<file path="config.mk">
export PLATFORM = ihp-sg13g2
export DESIGN_NAME = lcd_byte_queue_flat
export DESIGN_NICKNAME = d
export VERILOG_FILES = /design/src/rtl/lcd_pkg.sv /design/src/rtl/lcd_byte_queue_if.sv /design/src/rtl/lcd_sync_fifo.sv /design/src/rtl/lcd_byte_queue.sv /design/src/flat_wrapper.sv
export SDC_FILE = /design/constraint.sdc
export NUM_CORES = 1
export LEC_CHECK = 0
export ABC_CLOCK_PERIOD_IN_PS = 2700
export BUFFER_PORTS_ARGS = -buffer_cell sg13g2_buf_2
export CAP_MARGIN = 5
export CORE_MARGIN = 18
export CORE_UTILIZATION = 25
export DETAILED_ROUTE_END_ITERATION = 16
export MAX_ROUTING_LAYER = Metal4
export RECOVER_POWER = 100
export SLEW_MARGIN = 20
export SYNTH_ARGS = -nofsm -noshare
export SYNTH_HDL_FRONTEND = slang
export SYNTH_SLANG_ARGS = --single-unit
</file>
<file path="constraint.sdc">
create_clock -name clk_i -period 2.7 [get_ports clk_i]
set_input_delay 0.54 -clock clk_i [delete_from_list [all_inputs] [get_ports clk_i]]
set_output_delay 0.54 -clock clk_i [all_outputs]
set_load 0.05 [all_outputs]
</file>
<file path="src/rtl/lcd_pkg.sv">
// rtl/lcd_pkg.sv - shared constants, entry type and queue state encoding for the LCD byte path
package lcd_pkg;

  // dc flag values carried with every queued byte
  localparam logic DC_CMD  = 1'b0;
  localparam logic DC_DATA = 1'b1;

  // PCD8544 command bytes used by the display sequencer
  localparam logic [7:0] FUNC_EXT    = 8'h21;
  localparam logic [7:0] VOP         = 8'h90;
  localparam logic [7:0] FUNC_BASIC  = 8'h20;
  localparam logic [7:0] DISP_NORMAL = 8'h0C;
  localparam logic [7:0] SET_X       = 8'h80;
  localparam logic [7:0] SET_Y       = 8'h40;
  localparam int         SCREEN_BYTES = 504;

  typedef enum logic [1:0] {
    IDLE   = 2'd0,
    STREAM = 2'd1,
    DRAIN  = 2'd2
  } q_state_e;

  // one queue entry: dc flag above the byte
  typedef struct packed {
    logic       dc;
    logic [7:0] data;
  } lcd_entry_t;

endpackage

</file>
<file path="src/rtl/lcd_byte_queue_if.sv">
// rtl/lcd_byte_queue_if.sv - sequencer-side and SPI-master-side signals of the LCD byte queue
interface lcd_byte_queue_if #(
  parameter int DEPTH_LOG2 = 4,
  parameter int FILL_W     = 10
);
  logic                  wr_en;
  logic                  wr_dc;
  logic [7:0]            wr_data;
  logic                  fill_start;
  logic                  fill_dc;
  logic [7:0]            fill_data;
  logic [FILL_W-1:0]     fill_len;
  logic                  full;
  logic [DEPTH_LOG2:0]   level;
  logic                  overflow;
  logic                  fill_busy;
  logic                  idle;
  logic                  busy;
  logic                  avail;
  logic [7:0]            message;
  logic                  comm;
  logic                  spistart;

  // the environment: sequencer pushes/fills, SPI master reports busy/avail
  modport master (
    output wr_en, wr_dc, wr_data, fill_start, fill_dc, fill_data, fill_len, busy, avail,
    input  full, level, overflow, fill_busy, idle, message, comm, spistart
  );

  // the queue itself
  modport slave (
    input  wr_en, wr_dc, wr_data, fill_start, fill_dc, fill_data, fill_len, busy, avail,
    output full, level, overflow, fill_busy, idle, message, comm, spistart
  );
endinterface

</file>
<file path="src/rtl/lcd_sync_fifo.sv">
// rtl/lcd_sync_fifo.sv - 9-bit synchronous FIFO with level and a look-ahead head output
module lcd_sync_fifo
  import lcd_pkg::*;
#(
  parameter int DEPTH_LOG2 = 4
) (
  input  logic                clk_i,
  input  logic                rst_ni,
  input  logic                push_i,
  input  logic                pop_i,
  input  lcd_entry_t          wdata_i,
  output lcd_entry_t          next_head_o,
  output logic [DEPTH_LOG2:0] level_o,
  output logic                full_o,
  output logic                empty_o
);
  localparam int DEPTH = 1 << DEPTH_LOG2;

  lcd_entry_t                mem_q [DEPTH];
  logic [DEPTH_LOG2-1:0]     wr_ptr_q, rd_ptr_q, rd_next;
  logic [DEPTH_LOG2:0]       cnt_q, cnt_after_pop;
  logic                      do_push, do_pop;

  assign full_o  = (cnt_q == (DEPTH_LOG2+1)'(DEPTH));
  assign empty_o = (cnt_q == '0);
  assign level_o = cnt_q;
  // a push into a full FIFO is refused even when a pop happens in the same cycle
  assign do_push = push_i && !full_o;
  assign do_pop  = pop_i && !empty_o;

  // head as it will be after this cycle's pop/push, so the caller can register it
  always_comb begin
    rd_next       = rd_ptr_q + DEPTH_LOG2'(do_pop);
    cnt_after_pop = cnt_q - (DEPTH_LOG2+1)'(do_pop);
    next_head_o   = (cnt_after_pop == '0) ? wdata_i : mem_q[rd_next];
  end

  // storage write, no reset needed on the array
  always_ff @(posedge clk_i) begin
    if (do_push) mem_q[wr_ptr_q] <= wdata_i;
  end

  // pointers and occupancy count
  always_ff @(posedge clk_i or negedge rst_ni) begin
    if (!rst_ni) begin
      wr_ptr_q <= '0;
      rd_ptr_q <= '0;
      cnt_q    <= '0;
    end else begin
      if (do_push) wr_ptr_q <= wr_ptr_q + DEPTH_LOG2'(1);
      if (do_pop)  rd_ptr_q <= rd_ptr_q + DEPTH_LOG2'(1);
      case ({do_push, do_pop})
        2'b10:   cnt_q <= cnt_q + (DEPTH_LOG2+1)'(1);
        2'b01:   cnt_q <= cnt_q - (DEPTH_LOG2+1)'(1);
        default: cnt_q <= cnt_q;
      endcase
    end
  end
endmodule

</file>
<file path="src/rtl/lcd_byte_queue.sv">
// rtl/lcd_byte_queue.sv - elastic {dc,byte} queue with fill engine feeding the PCD8544 SPI master
module lcd_byte_queue
  import lcd_pkg::*;
#(
  parameter int DEPTH_LOG2 = 4,
  parameter int FILL_W     = 10
) (
  input  logic              clk_i,
  input  logic              rst_ni,
  lcd_byte_queue_if.slave   bus
);
  q_state_e            state_q, state_d;
  logic [FILL_W-1:0]   fill_cnt_q, fill_cnt_d;
  logic                fill_busy_q, fill_busy_d;
  lcd_entry_t          fill_ent_q, fill_ent_d;
  logic                overflow_q, overflow_d;
  logic [7:0]          message_q, message_d;
  logic                comm_q, comm_d;

  logic                fifo_push, fifo_pop, fifo_full, fifo_empty;
  lcd_entry_t          fifo_wdata, fifo_next_head;
  logic [DEPTH_LOG2:0] fifo_level;

  lcd_sync_fifo #(.DEPTH_LOG2(DEPTH_LOG2)) u_fifo (
    .clk_i       (clk_i),
    .rst_ni      (rst_ni),
    .push_i      (fifo_push),
    .pop_i       (fifo_pop),
    .wdata_i     (fifo_wdata),
    .next_head_o (fifo_next_head),
    .level_o     (fifo_level),
    .full_o      (fifo_full),
    .empty_o     (fifo_empty)
  );

  // write-side arbitration: fill engine owns the FIFO input while busy, else sequencer pushes
  always_comb begin
    fill_cnt_d  = fill_cnt_q;
    fill_busy_d = fill_busy_q;
    fill_ent_d  = fill_ent_q;
    overflow_d  = overflow_q;
    fifo_push   = 1'b0;
    fifo_wdata  = '{dc: bus.wr_dc, data: bus.wr_data};
    if (fill_busy_q) begin
      fifo_wdata = fill_ent_q;
      if (!fifo_full) begin
        fifo_push   = 1'b1;
        fill_cnt_d  = fill_cnt_q - FILL_W'(1);
        fill_busy_d = (fill_cnt_q != FILL_W'(1));
      end
    end else begin
      fifo_push = bus.wr_en && !fifo_full;
      if (bus.fill_start && (bus.fill_len != '0)) begin
        fill_cnt_d  = bus.fill_len;
        fill_busy_d = 1'b1;
        fill_ent_d  = '{dc: bus.fill_dc, data: bus.fill_data};
      end
    end
    if (bus.wr_en && (fifo_full || fill_busy_q)) overflow_d = 1'b1;
  end

  // queue FSM: stream while entries exist, then wait out the last SPI byte before idling
  always_comb begin
    state_d  = state_q;
    fifo_pop = 1'b0;
    case (state_q)
      IDLE: begin
        if (!fifo_empty || fifo_push) state_d = STREAM;
      end
      STREAM: begin
        if (bus.avail && !fifo_empty) begin
          fifo_pop = 1'b1;
          if ((fifo_level == (DEPTH_LOG2+1)'(1)) && !fifo_push) state_d = DRAIN;
        end
      end
      DRAIN: begin
        if (!bus.busy) state_d = IDLE;
      end
      default: state_d = IDLE;
    endcase
  end

  // load the post-update head whenever the next cycle streams, giving one-cycle push latency
  always_comb begin
    message_d = message_q;
    comm_d    = comm_q;
    if (state_d == STREAM) begin
      message_d = fifo_next_head.data;
      comm_d    = fifo_next_head.dc;
    end
  end

  // state, fill engine and output registers
  always_ff @(posedge clk_i or negedge rst_ni) begin
    if (!rst_ni) begin
      state_q     <= IDLE;
      fill_cnt_q  <= '0;
      fill_busy_q <= 1'b0;
      fill_ent_q  <= '0;
      overflow_q  <= 1'b0;
      message_q   <= 8'h00;
      comm_q      <= 1'b0;
    end else begin
      state_q     <= state_d;
      fill_cnt_q  <= fill_cnt_d;
      fill_busy_q <= fill_busy_d;
      fill_ent_q  <= fill_ent_d;
      overflow_q  <= overflow_d;
      message_q   <= message_d;
      comm_q      <= comm_d;
    end
  end

  assign bus.message   = message_q;
  assign bus.comm      = comm_q;
  assign bus.spistart  = (state_q == STREAM);
  assign bus.full      = fifo_full || fill_busy_q;
  assign bus.level     = fifo_level;
  assign bus.overflow  = overflow_q;
  assign bus.fill_busy = fill_busy_q;
  assign bus.idle      = (state_q == IDLE) && fifo_empty && !fill_busy_q && !bus.busy;
endmodule

</file>
<file path="src/flat_wrapper.sv">
// flat-port wrapper written by rule: the top's interface ports become plain ports
module lcd_byte_queue_flat import lcd_pkg::*;
#(
  parameter int DEPTH_LOG2 = 4,
  parameter int FILL_W     = 10
)
  (clk_i, rst_ni, bus_wr_en, bus_wr_dc, bus_wr_data, bus_fill_start, bus_fill_dc, bus_fill_data, bus_fill_len, bus_busy, bus_avail, bus_full, bus_level, bus_overflow, bus_fill_busy, bus_idle, bus_message, bus_comm, bus_spistart);
  lcd_byte_queue_if #(.DEPTH_LOG2(DEPTH_LOG2), .FILL_W(FILL_W)) bus_i ();
  input  logic clk_i;
  input  logic rst_ni;
  input wire logic [$bits(bus_i.wr_en)-1:0] bus_wr_en;
  input wire logic [$bits(bus_i.wr_dc)-1:0] bus_wr_dc;
  input wire logic [$bits(bus_i.wr_data)-1:0] bus_wr_data;
  input wire logic [$bits(bus_i.fill_start)-1:0] bus_fill_start;
  input wire logic [$bits(bus_i.fill_dc)-1:0] bus_fill_dc;
  input wire logic [$bits(bus_i.fill_data)-1:0] bus_fill_data;
  input wire logic [$bits(bus_i.fill_len)-1:0] bus_fill_len;
  input wire logic [$bits(bus_i.busy)-1:0] bus_busy;
  input wire logic [$bits(bus_i.avail)-1:0] bus_avail;
  output wire logic [$bits(bus_i.full)-1:0] bus_full;
  output wire logic [$bits(bus_i.level)-1:0] bus_level;
  output wire logic [$bits(bus_i.overflow)-1:0] bus_overflow;
  output wire logic [$bits(bus_i.fill_busy)-1:0] bus_fill_busy;
  output wire logic [$bits(bus_i.idle)-1:0] bus_idle;
  output wire logic [$bits(bus_i.message)-1:0] bus_message;
  output wire logic [$bits(bus_i.comm)-1:0] bus_comm;
  output wire logic [$bits(bus_i.spistart)-1:0] bus_spistart;
  assign bus_i.wr_en = bus_wr_en;
  assign bus_i.wr_dc = bus_wr_dc;
  assign bus_i.wr_data = bus_wr_data;
  assign bus_i.fill_start = bus_fill_start;
  assign bus_i.fill_dc = bus_fill_dc;
  assign bus_i.fill_data = bus_fill_data;
  assign bus_i.fill_len = bus_fill_len;
  assign bus_i.busy = bus_busy;
  assign bus_i.avail = bus_avail;
  assign bus_full = bus_i.full;
  assign bus_level = bus_i.level;
  assign bus_overflow = bus_i.overflow;
  assign bus_fill_busy = bus_i.fill_busy;
  assign bus_idle = bus_i.idle;
  assign bus_message = bus_i.message;
  assign bus_comm = bus_i.comm;
  assign bus_spistart = bus_i.spistart;
  lcd_byte_queue #(.DEPTH_LOG2(DEPTH_LOG2), .FILL_W(FILL_W)) u_core (.clk_i(clk_i), .rst_ni(rst_ni), .bus(bus_i));
endmodule
</file>
==> results of run 1 <==
==> cell type report <==
| class | count | area (um^2) |
|---|---|---|
| inverters | 10 | 56.2 |
| clock buffers | 49 | 2220 |
| flip-flops and latches | 189 | 9260 |
| clock inverters | 3 | 16.3 |
| tie cells | 144 | 1050 |
| multi-input cells | 1059 | 9930 |
| repair buffers | 242 | 1820 |
| fillers | 5383 | 56600 |
==> cells in the final DEF, fill, tap and decap left out, drive strengths merged, types with 3 or more instances in the layout <==
cell | netlist | final
a22oi | 110 | 110
tiehi | 1 | 144
nor4 | 7 | 7
dfrbpq | 189 | 189
nand2 | 312 | 312
nor2b | 19 | 19
a221oi | 72 | 72
buf | 150 | 291
xnor2 | 10 | 10
and4 | 9 | 9
inv | 10 | 13
nand2b | 159 | 159
o21ai | 174 | 174
and2 | 6 | 6
nor2 | 17 | 17
mux2 | 13 | 13
nand3 | 16 | 16
a21oi | 34 | 34
or2 | 72 | 72
xor2 | 3 | 3
nor3 | 16 | 16
==> metal layers <==
| metal | track usage [%] | vias up |
|---|---|---|
| Metal3 | 9.72 | 346 |
| Metal4 | 0.201 | 0 |
| Metal2 | 13.7 | 5064 |
| Metal1 | - | 5461 |
| Metal5 | - | - |
==> stage by stage <==
step                      cell area [um^2]  setup slack, ps  hold WS (ps)  cells
after detailed placement             22200              393           279   1644
after CTS                            24400              645           288   1696
after global placement               22200              429           271   1644
after global routing                 24300              258           301   1696
final                                24300              427           288   1696
after floorplan                      21500             1020           264   1552
==> Yosys cell counts, types with 4 or more instances <==
| master | number |
|---|---|
| inv_1 | 9 |
| nand2b_1 | 159 |
| and4_1 | 9 |
| o21ai_1 | 174 |
| and2_1 | 6 |
| dfrbpq_1 | 189 |
| a21oi_1 | 30 |
| buf_2 | 41 |
| nor2b_1 | 19 |
| a221oi_1 | 72 |
| a22oi_1 | 110 |
| buf_1 | 106 |
| nand2_1 | 312 |
| xnor2_1 | 10 |
| nor2_1 | 16 |
| nor4_1 | 6 |
| nor3_1 | 13 |
| a21oi_2 | 4 |
| mux2_1 | 13 |
| or2_1 | 72 |
| nand3_1 | 16 |
==> cell families (layout without fill, tap and decap cells) <==
group                  Yosys count  in the layout  share of synthesized area, %
flip-flops                     189            189                          45.3
other                            1            144                        0.0355
AND/OR/NAND/NOR                641            641                          26.1
XOR/XNOR                        13             13                         0.923
multiplexers                    13             13                          1.15
buffers and inverters          160            304                          6.11
AO/OA/AOI/OAI                  392            392                          20.4
==> registers in the layout, indices dropped and copies added, names as in the netlist <==
name and cells:
u_core.fill_cnt_q 10, u_core.fill_ent_q 9, u_core.state_q 2, u_core.u_fifo.rd_ptr_q 4, u_core.u_fifo.mem_q 144, u_core.bus.comm 1
u_core.u_fifo.level_o 5, u_core.bus.message 8, u_core.bus.fill_busy 1, u_core.bus.overflow 1, u_core.u_fifo.wr_ptr_q 4
==> critical path, cell delays in order (launching register included) <==
cell and delay [ps]:
dfrbpq_1 240, nor4_1 460, buf_2 290, buf_1 210
buf_1 220, a221oi_1 130, or2_1 130, a22oi_1 200
and4_1 210, o21ai_1 60
==> path summary, 6_finish.rpt <==
kind                                           from                        end  slack, ps  depth (start not counted)
min in group asynchronous                    rst_ni       u_core.fill_cnt_q[0]        570                          1
max in group asynchronous                    rst_ni  u_core.u_fifo.wr_ptr_q[3]       1310                          4
setup / recovery           u_core.u_fifo.level_o[1]      u_core.bus.message[1]        430                          9
hold / removal                  u_core.bus.overflow        u_core.bus.overflow        290                          1
hold reg to reg                 u_core.bus.overflow        u_core.bus.overflow        290                          1
setup reg to reg           u_core.u_fifo.level_o[1]      u_core.bus.message[1]        430                          9
==> power groups by stage <==
stage	registers [mW]	clock network (mW)	logic (mW)
global route	6.21	3.84	4.43
floorplan	5.94	0	2.99
global placement	6.09	0	3.85
finish	6.10	3.70	4.01
detailed placement	6.13	0	3.96
CTS	6.11	3.72	3.99
==> results by group, run 1 <==
Detailed routing
  • Drt wl/cell: 27.5 um
  • Metal2 WL: 22900 um
  • Vias: between 10000 and 15000
  • DR iter-0 viols: around 730
  • WL Metal4: between 2000 and 2500 um
  • Vias per Instance: roughly 6.4
  • Post-Route WL: approximately 47000 um
  • Residual DRC: 0
  • DR top layer: Metal4
  • DRT Pass-1 Iters: 4
  • Post-DRT Antenna Nets: 0
  • Metal3 wire len: 21500 um

Power and ir drop
  • P_int: 9.72 mW
  • Pwr Density: between 500 and 600 nW/um^2
  • P_leak: between 3000 and 4000 nW
  • Power share of the clock group: a little over a quarter
  • Seq pwr share: between 40% and 50%
  • Max VDD drop: roughly 47000 uV
  • Switching Fraction: between 20% and 30%
  • Combinational power share: approximately 29%
  • P_sw: 4.08 mW
  • Power, Total: approximately 14 mW

Die
  • Starting Density: 25.3%
  • Ports: 53
  • Core Area: 81000 um^2
  • DIE AREA: between 100000 and 150000 um^2
  • Die width: 322 um
  • Die height: roughly 320 um
  • Site row count: between 70 and 80
  • Taps Inserted: 0

Logic synthesis
  • Yosys cell types: 34
  • Primary FF master, synth: dfrbpq_1
  • Post-Synthesis Cells: 1409
  • Area contributors post-synth: dfrbpq_1, nand2_1, o21ai_1
  • Mapped Area: between 20000 and 25000 um^2
  • Yosys Warn Count: 1
  • Syn_area_per_cell: about 15 um^2
  • Post-synth top area share: 45.3%
  • Yosys top cell by area: dfrbpq_1
  • Sequential share of the synthesized area: between 40% and 50%
  • Seq cells post-synth: 189

Clock tree
  • CTS Hold Bufs: 0
  • TritonCTS clock tree: built
  • Post-CTS Setup Inserts: 0
  • CTS Buf Count: 49
  • CTS Buffer Depth: 3
  • Clock Pin Slew Worst Setup and Hold Paths: 20 ps
  • Root Driver: buf_16
  • Worst skew pair latency: 290 ps
  • Post_cts resized: 0
  • H-tree depth: 5
  • Num Clock Sinks: ~190

Layout
  • Area growth syn-to-layout: 19.0%
  • Fin nets: 1729
  • Share of cells above drive strength 1: approximately 5.5%
  • Core Util, Final: a little under a third
  • ANT cells: 0

Placed design
  • Final HPWL DP: 36000 um
  • Number of port buffers: 52
  • GPL Wtd Cong: about 0.63

Hold path
  • Worst hold path type: reg -> reg

Run status
  • Status: complete, but fails checks
  • Failing checks: fanout limit

Global routing
  • GRT Residual Overflow: 0
  • First-pass GRT wire length: 71500 um
  • GRT Total Usage: 8.03%
  • Vias in the first global route: about 11000
  • Initial antenna violation count: 0
  • Largest net degree at the start of global routing: 17

Setup path
  • Critical-path maximum fanout: 8
  • Crit Path Category: reg -> reg
  • Worst EP arrival: 2440 ps
  • CP endpoint kind: register
  • Data required, critical path: around 2900 ps
  • Crit start category: register

Timing
  • Fmax: 440 MHz
  • Fin Setup TNS: 0 ps
  • Max-fanout violation count: 1
  • Final Hold Viols: 0
  • Setup Skew: around 8 ps
  • Least-Margin Pin Slew: approximately 520 ps
  • Fin crit share: roughly 84%
  • Final Slew Violations: 0
  • Final Critical Period: ~2300 ps
  • Worst rel slew slack: a little under 80%
  • RSZ-0062 raised after global routing: false
  • Finish-stage setup viols: 0

Job
  • Max-Cap Viols: 0
Note: power is estimated with default switching activity, not from simulation.
==> inputs of run 2 (changes only) <==
ABC_CLOCK_PERIOD_IN_PS = 2200   (was 2700)
clock period = 2.2 ns   (was 2.7 ns; I/O delays follow)
==> run 2 against run 1 <==
- the run still ends with fanout limit unresolved
- non-clock buffer count up 15
- worst hold slack worse by 6.6 ps
- sequential share of layout area down 0.32 points
- global-route usage about the same
- sequential power up 23%
- die area unchanged
- critical path type unchanged
==> results by group, run 2 (same netlist as run 1, synthesis figures left out) <==
Run status
  • Status: complete, but fails checks
  • Failing checks: fanout limit

Timing
  • Fin crit share: 88.9%
  • Least-Margin Pin Slew: 664 ps
  • Max-fanout violation count: 1
  • Worst rel slew slack: around three quarters
  • Fmax: roughly 510 MHz
  • Setup Skew: ~6.2 ps
  • Final Hold Viols: 0
  • Finish-stage setup viols: 0
  • Final Slew Violations: 0
  • Final Critical Period: roughly 2000 ps
  • Fin Setup TNS: 0 ps
  • RSZ-0062 raised after global routing: false
  • Fin Hold WS: about 280 ps

Detailed routing
  • Metal2 WL: approximately 24000 um
  • Vias: approximately 11000
  • DR iter-0 viols: 610
  • Post-DRT Antenna Nets: 0
  • Metal3 wire len: 20400 um
  • Drt wl/cell: roughly 27 um
  • Post-Route WL: between 40000 and 50000 um
  • Residual DRC: 0
  • DRT Pass-1 Iters: 5
  • Vias per Instance: around 6.3
  • WL Metal4: ~1900 um

Placed design
  • Number of port buffers: between 50 and 60
  • GPL Wtd Cong: 0.635
  • Final HPWL DP: 35700 um

Global routing
  • Vias in the first global route: 10800
  • First-pass GRT wire length: between 70000 and 80000 um
  • GRT Residual Overflow: 0
  • Largest net degree at the start of global routing: 17
  • Initial antenna violation count: 0
  • GRT Total Usage: 8.01%

Layout
  • Commonest non-fill, non-tap cell in the layout: nand2_1
  • Fill count: between 5000 and 6000
  • Largest regs: u_core.u_fifo.mem_q: 144 flops, u_core.fill_cnt_q: 10 flops, u_core.fill_ent_q: 9 flops
  • Fin nets: between 1500 and 2000
  • Multi-input gate area: 9930 um^2
  • Register area: 9260 um^2
  • Most frequent cells in the layout: nand2_1, buf_1, dfrbpq_1
  • Area growth syn-to-layout: 20.0%
  • Biggest register: u_core.u_fifo.mem_q
  • Max reg flops: approximately 140
  • ANT cells: 0
  • Share of cells above drive strength 1: 6.37%

Setup path
  • Critical path origin: u_core.u_fifo.level_o[1]
  • Crit start category: register
  • Worst EP arrival: between 2000 and 2500 ps
  • Critical R2R Launch: u_core.u_fifo.level_o[1]
  • Data required, critical path: 2370 ps
  • Critical-path maximum fanout: 8
  • R2R setup slack: approximately 240 ps
  • Crit Path Category: reg -> reg
  • CP endpoint kind: register

Power and ir drop
  • Max VDD drop: roughly 14000 uV
  • Pwr Density: a little under 700 nW/um^2
  • P_leak: between 3000 and 4000 nW

Clock tree
  • CTS Buffer Depth: 3
  • Post-CTS Setup Inserts: 0
  • Post_cts resized: 0
  • Worst skew pair latency: around 290 ps
  • Num Clock Sinks: 189
  • CTS Buf Count: 49
  • CTS Hold Bufs: 0
  • TritonCTS clock tree: built
  • Root Driver: buf_16
  • H-tree depth: 5
  • Clock Pin Slew Worst Setup and Hold Paths: ~20 ps

Die
  • Starting Density: around a quarter
  • DIE AREA: around 100000 um^2
  • Core Area: approximately 81000 um^2
  • Die width: about 320 um
  • Ports: 53
  • Site row count: 75
  • Die height: ~320 um
  • Taps Inserted: 0

Job
  • Max-Cap Viols: 0

Hold path
  • Worst hold path type: reg -> reg
  • Hold Path Origin: u_core.bus.overflow
==> run 2: stage by stage <==
step,cells,instance area [um^2],power [mW],worst slack [ps],utilization (%)
2_1_floorplan,1552,21500,11.0,615,-
3_3_place_gp,1659,22400,12.2,180,27.6
3_5_place_dp,1659,22400,12.4,201,27.6
4_1_cts,1711,24600,17.0,352,30.4
5_1_grt,1711,24600,17.8,124,30.3
6_report,1711,24600,17.0,244,30.3
==> run 2: cell type report <==
type,instances,share of cell area (%)
clock buffer,49,9.05
clock inverter,3,0.0665
inverter,10,0.229
multi-input combinational,1059,40.5
sequential,189,37.7
tie,144,4.26
timing repair buffer,257,8.23
==> run 2: path summary, 6_finish.rpt <==
path,to,cells after the start
worst max-delay path,u_core.bus.message[0],9
worst min-delay path,u_core.bus.overflow,1
worst max register to register,u_core.bus.message[0],9
worst min register to register,u_core.bus.overflow,1
max in group asynchronous,u_core.u_fifo.level_o[3],3
min in group asynchronous,u_core.fill_ent_q[2],1
==> run 2: where the power goes <==
part	switching, mW	internal (mW)
clock	1.28	3.23
combinational	2.86	2.11
sequential	0.832	6.66
==> run 2: worst max-delay path, cell delays in order (launching register included) <==
cell      delay (ps)
dfrbpq_1         250
nor4_2           220
buf_1            260
buf_1            210
buf_1            200
a221oi_1         120
or2_1            150
a22oi_1          190
and4_1           190
o21ai_1           50
==> run 2: layer usage <==
metal	vias up	GRT usage, %	part of all wire [%]
Metal5	-	-	0
Metal4	0	0.136	4.0
Metal3	280	9.52	45
Metal2	4934	14.0	51
Metal1	5500	-	-
==> inputs of run 3 (changes only) <==
--- a/config.mk
+++ b/config.mk
@@ -7,2 +7,3 @@
 export LEC_CHECK = 0
+export ABC_AREA = 1
 export ABC_CLOCK_PERIOD_IN_PS = 2200
@@ -15,3 +16,3 @@
 export RECOVER_POWER = 100
-export SLEW_MARGIN = 20
+export SLEW_MARGIN = 15
 export SYNTH_ARGS = -nofsm -noshare
==> constraint.sdc (replaced) <==
create_clock -name clk_i -period 2.2 [get_ports clk_i]
set_input_delay 0.22 -clock clk_i [delete_from_list [all_inputs] [get_ports clk_i]]
set_output_delay 0.22 -clock clk_i [all_outputs]
set_load 0.05 [all_outputs]
==> run 3 against run 2 <==
- largest cell class is now flip-flops and latches
- the run still ends with fanout limit unresolved
- cell count fell by 16%
- non-clock buffer count fell by 74
- sequential power fell by 3.9%
- largest power group unchanged
- critical path type unchanged
==> results by group, run 3 <==
Logic synthesis
  • Yosys Warn Count: 1
  • Post-Synthesis Cells: 1141
  • Sequential share of the synthesized area: roughly 51%
  • Yosys top cell by area: dfrbpq_1
  • Primary FF master, synth: dfrbpq_1
  • Area contributors post-synth: dfrbpq_1, nand2_1, o21ai_1
  • Yosys cell types: 28
  • Mapped Area: between 15000 and 20000 um^2
  • Syn_area_per_cell: approximately 16 um^2
  • Post-synth top area share: approximately half
  • Seq cells post-synth: 189
  • Count leader, synth: nand2_1
  • Most common library cells after synthesis: nand2_1, dfrbpq_1, o21ai_1, nand3_1, nand2b_1

Timing
  • Setup Skew: roughly 19 ps
  • Finish-stage setup viols: 0
  • Max-fanout violation count: 1
  • Final Critical Period: just under 2000 ps
  • Fin crit share: roughly 89%
  • Fmax: slightly above 500 MHz
  • RSZ-0062 raised after global routing: false
  • Worst rel slew slack: 74.6%
  • Least-Margin Pin Slew: ~640 ps
  • Fin Setup TNS: 0 ps
  • Final Slew Violations: 0
  • Final Hold Viols: 0

Global routing
  • Largest net degree at the start of global routing: 17
  • First-pass GRT wire length: between 50000 and 60000 um
  • GRT Residual Overflow: 0
  • Vias in the first global route: about 8400
  • GRT Total Usage: under 10%
  • Initial antenna violation count: 0

Setup path
  • CP cell instances: nor2_2 > nand3_1 > nand2_2 > nor2_2 > xor2_1 > buf_1 > nand3_1 > nand3_1 > nand3_1 > nand2_2 > nand2_2
  • Slowest stage delay, CP: 350 ps
  • Data required, critical path: around 2500 ps
  • Crit path buffers/inverters: 1
  • Critical R2R Launch: u_core.u_fifo.level_o[3]
  • Worst path slowest cell: xor2_1
  • Crit Path Category: reg -> reg
  • CP endpoint kind: register
  • Crit start category: register
  • Critical path's top delay family: simple AND/OR/NAND/NOR gates
  • Critical path origin: u_core.u_fifo.level_o[3]
  • Worst EP arrival: about 2200 ps
  • Most Frequent Cell on Critical Path: nand3_1
  • Critical-path maximum fanout: 7

Die
  • Site row count: 70
  • Taps Inserted: 0
  • Core Area: around 70000 um^2
  • Starting Density: between 20% and 30%
  • Die height: 305 um
  • Die width: 305 um
  • DIE AREA: a little over 90000 um^2
  • Ports: 53

Clock tree
  • Num Clock Sinks: 189
  • Worst skew pair latency: ~400 ps
  • Clock Pin Slew Worst Setup and Hold Paths: 30 ps
  • Post_cts resized: 0
  • Root Driver: buf_8
  • TritonCTS clock tree: built
  • Post-CTS Setup Inserts: 0
  • CTS Buf Count: between 40 and 50
  • H-tree depth: 5
  • CTS Hold Bufs: 0
  • CTS Buffer Depth: 3

Layout
  • Max reg flops: 144
  • ANT cells: 0
  • Most frequent cells in the layout: nand2_1, dfrbpq_1, o21ai_1
  • Biggest register: u_core.u_fifo.mem_q
  • Largest regs: u_core.u_fifo.mem_q: 144 flops, u_core.fill_cnt_q: 10 flops, u_core.fill_ent_q: 9 flops
  • Core Util, Final: just under 30%
  • Fin nets: about 1500
  • Share of cells above drive strength 1: just under 9%
  • Commonest non-fill, non-tap cell in the layout: nand2_1
  • Area growth syn-to-layout: 14.3%

Detailed routing
  • DR iter-0 viols: about 570
  • Vias per Instance: 5.72
  • Drt wl/cell: about 25 um
  • Residual DRC: 0
  • Vias: 8179
  • Post-Route WL: 35400 um
  • DRT Pass-1 Iters: 4
  • Post-DRT Antenna Nets: 0

Hold path
  • Hold Path Origin: bus_busy
  • Worst hold path type: in -> reg

Job
  • Max-Cap Viols: 0

Power and ir drop
  • Pwr Density: 792 nW/um^2
  • P_leak: about 3300 nW
  • Power, Total: about 16 mW
  • Max VDD drop: between 15000 and 20000 uV

Placed design
  • Final HPWL DP: approximately 27000 um
  • GPL Wtd Cong: between 0.6 and 0.7
  • Number of port buffers: 52

Run status
  • Failing checks: fanout limit
  • Status: complete, but fails checks
run 3: cell count changes after synthesis, sizes merged, moves of 49 or more:
cell    previous run  this run
nand3             16       154
nand2b           159       110
a22oi            110         2
a221oi            72         0
nand2            312       256
buf              150        89
or2               72         0
inv               10        83
run 3: cell families (layout without fill, tap and decap cells):
| kind of cell | after synthesis | after routing | share of synthesized area, % |
|---|---|---|---|
| simple gates | 558 | 558 | 25.9 |
| mux | 9 | 9 | 0.905 |
| other cells | 1 | 144 | 0.0402 |
| xor+xnor | 10 | 10 | 0.805 |
| compound gates | 202 | 202 | 10.2 |
| flops | 189 | 189 | 51.3 |
| buf+inv | 172 | 318 | 10.8 |
run 3: stage by stage:
step / cells / area [um^2] / hold WS, ps / setup slack, ps
2_1_floorplan: 1284 / 19100 / 265 / 562
3_3_place_gp: 1377 / 19200 / 271 / 235
3_5_place_dp: 1378 / 19200 / 274 / 205
4_1_cts: 1430 / 20700 / 12.0 / 218
5_1_grt: 1430 / 20600 / 17.0 / 27.3
6_report: 1430 / 20600 / 31.8 / 231
run 3: power breakdown:
part / switching, mW / internal [mW]
Combinational: 3.78 / 2.10
Sequential: 0.510 / 6.69
Clock: 1.08 / 2.16
run 3: path summary, 6_finish.rpt:
| path | end | slack (ps) | depth (start not counted) |
|---|---|---|---|
| max | u_core.bus.message[4] | 230 | 11 |
| min | u_core.state_q[1] | 30 | 3 |
| max reg2reg | u_core.bus.message[4] | 230 | 11 |
| min reg2reg | u_core.bus.overflow | 280 | 1 |
| max in group asynchronous | u_core.bus.message[7] | 1460 | 3 |
| min in group asynchronous | u_core.fill_ent_q[8] | 200 | 1 |
run 3: final cells by class:
class / count / area [um^2]
Clock buffer: 49 / 1500
Inverter: 83 / 472
Timing Repair Buffer: 183 / 1510
Fill cell: 4748 / 50400
Sequential cell: 189 / 9260
Multi-Input combinational cell: 779 / 6810
Tie cell: 144 / 1050
Clock inverter: 3 / 16.3
run 3: layer usage:
metal   global-route usage [%]  wire length, um  up-vias
Metal2                    12.0            18100     3724
Metal3                    8.51            16400      154
Metal4                  0.0367              985        0
Metal5                       -                0        -
Metal1                       -                -     4301
run 3: worst reg2reg max path, delay by kind of cell (launching register included):
kind / cells / stage delay, ps
simple gates: 9 / 1050
xor+xnor: 1 / 350
buf+inv: 1 / 260
flops: 1 / 210
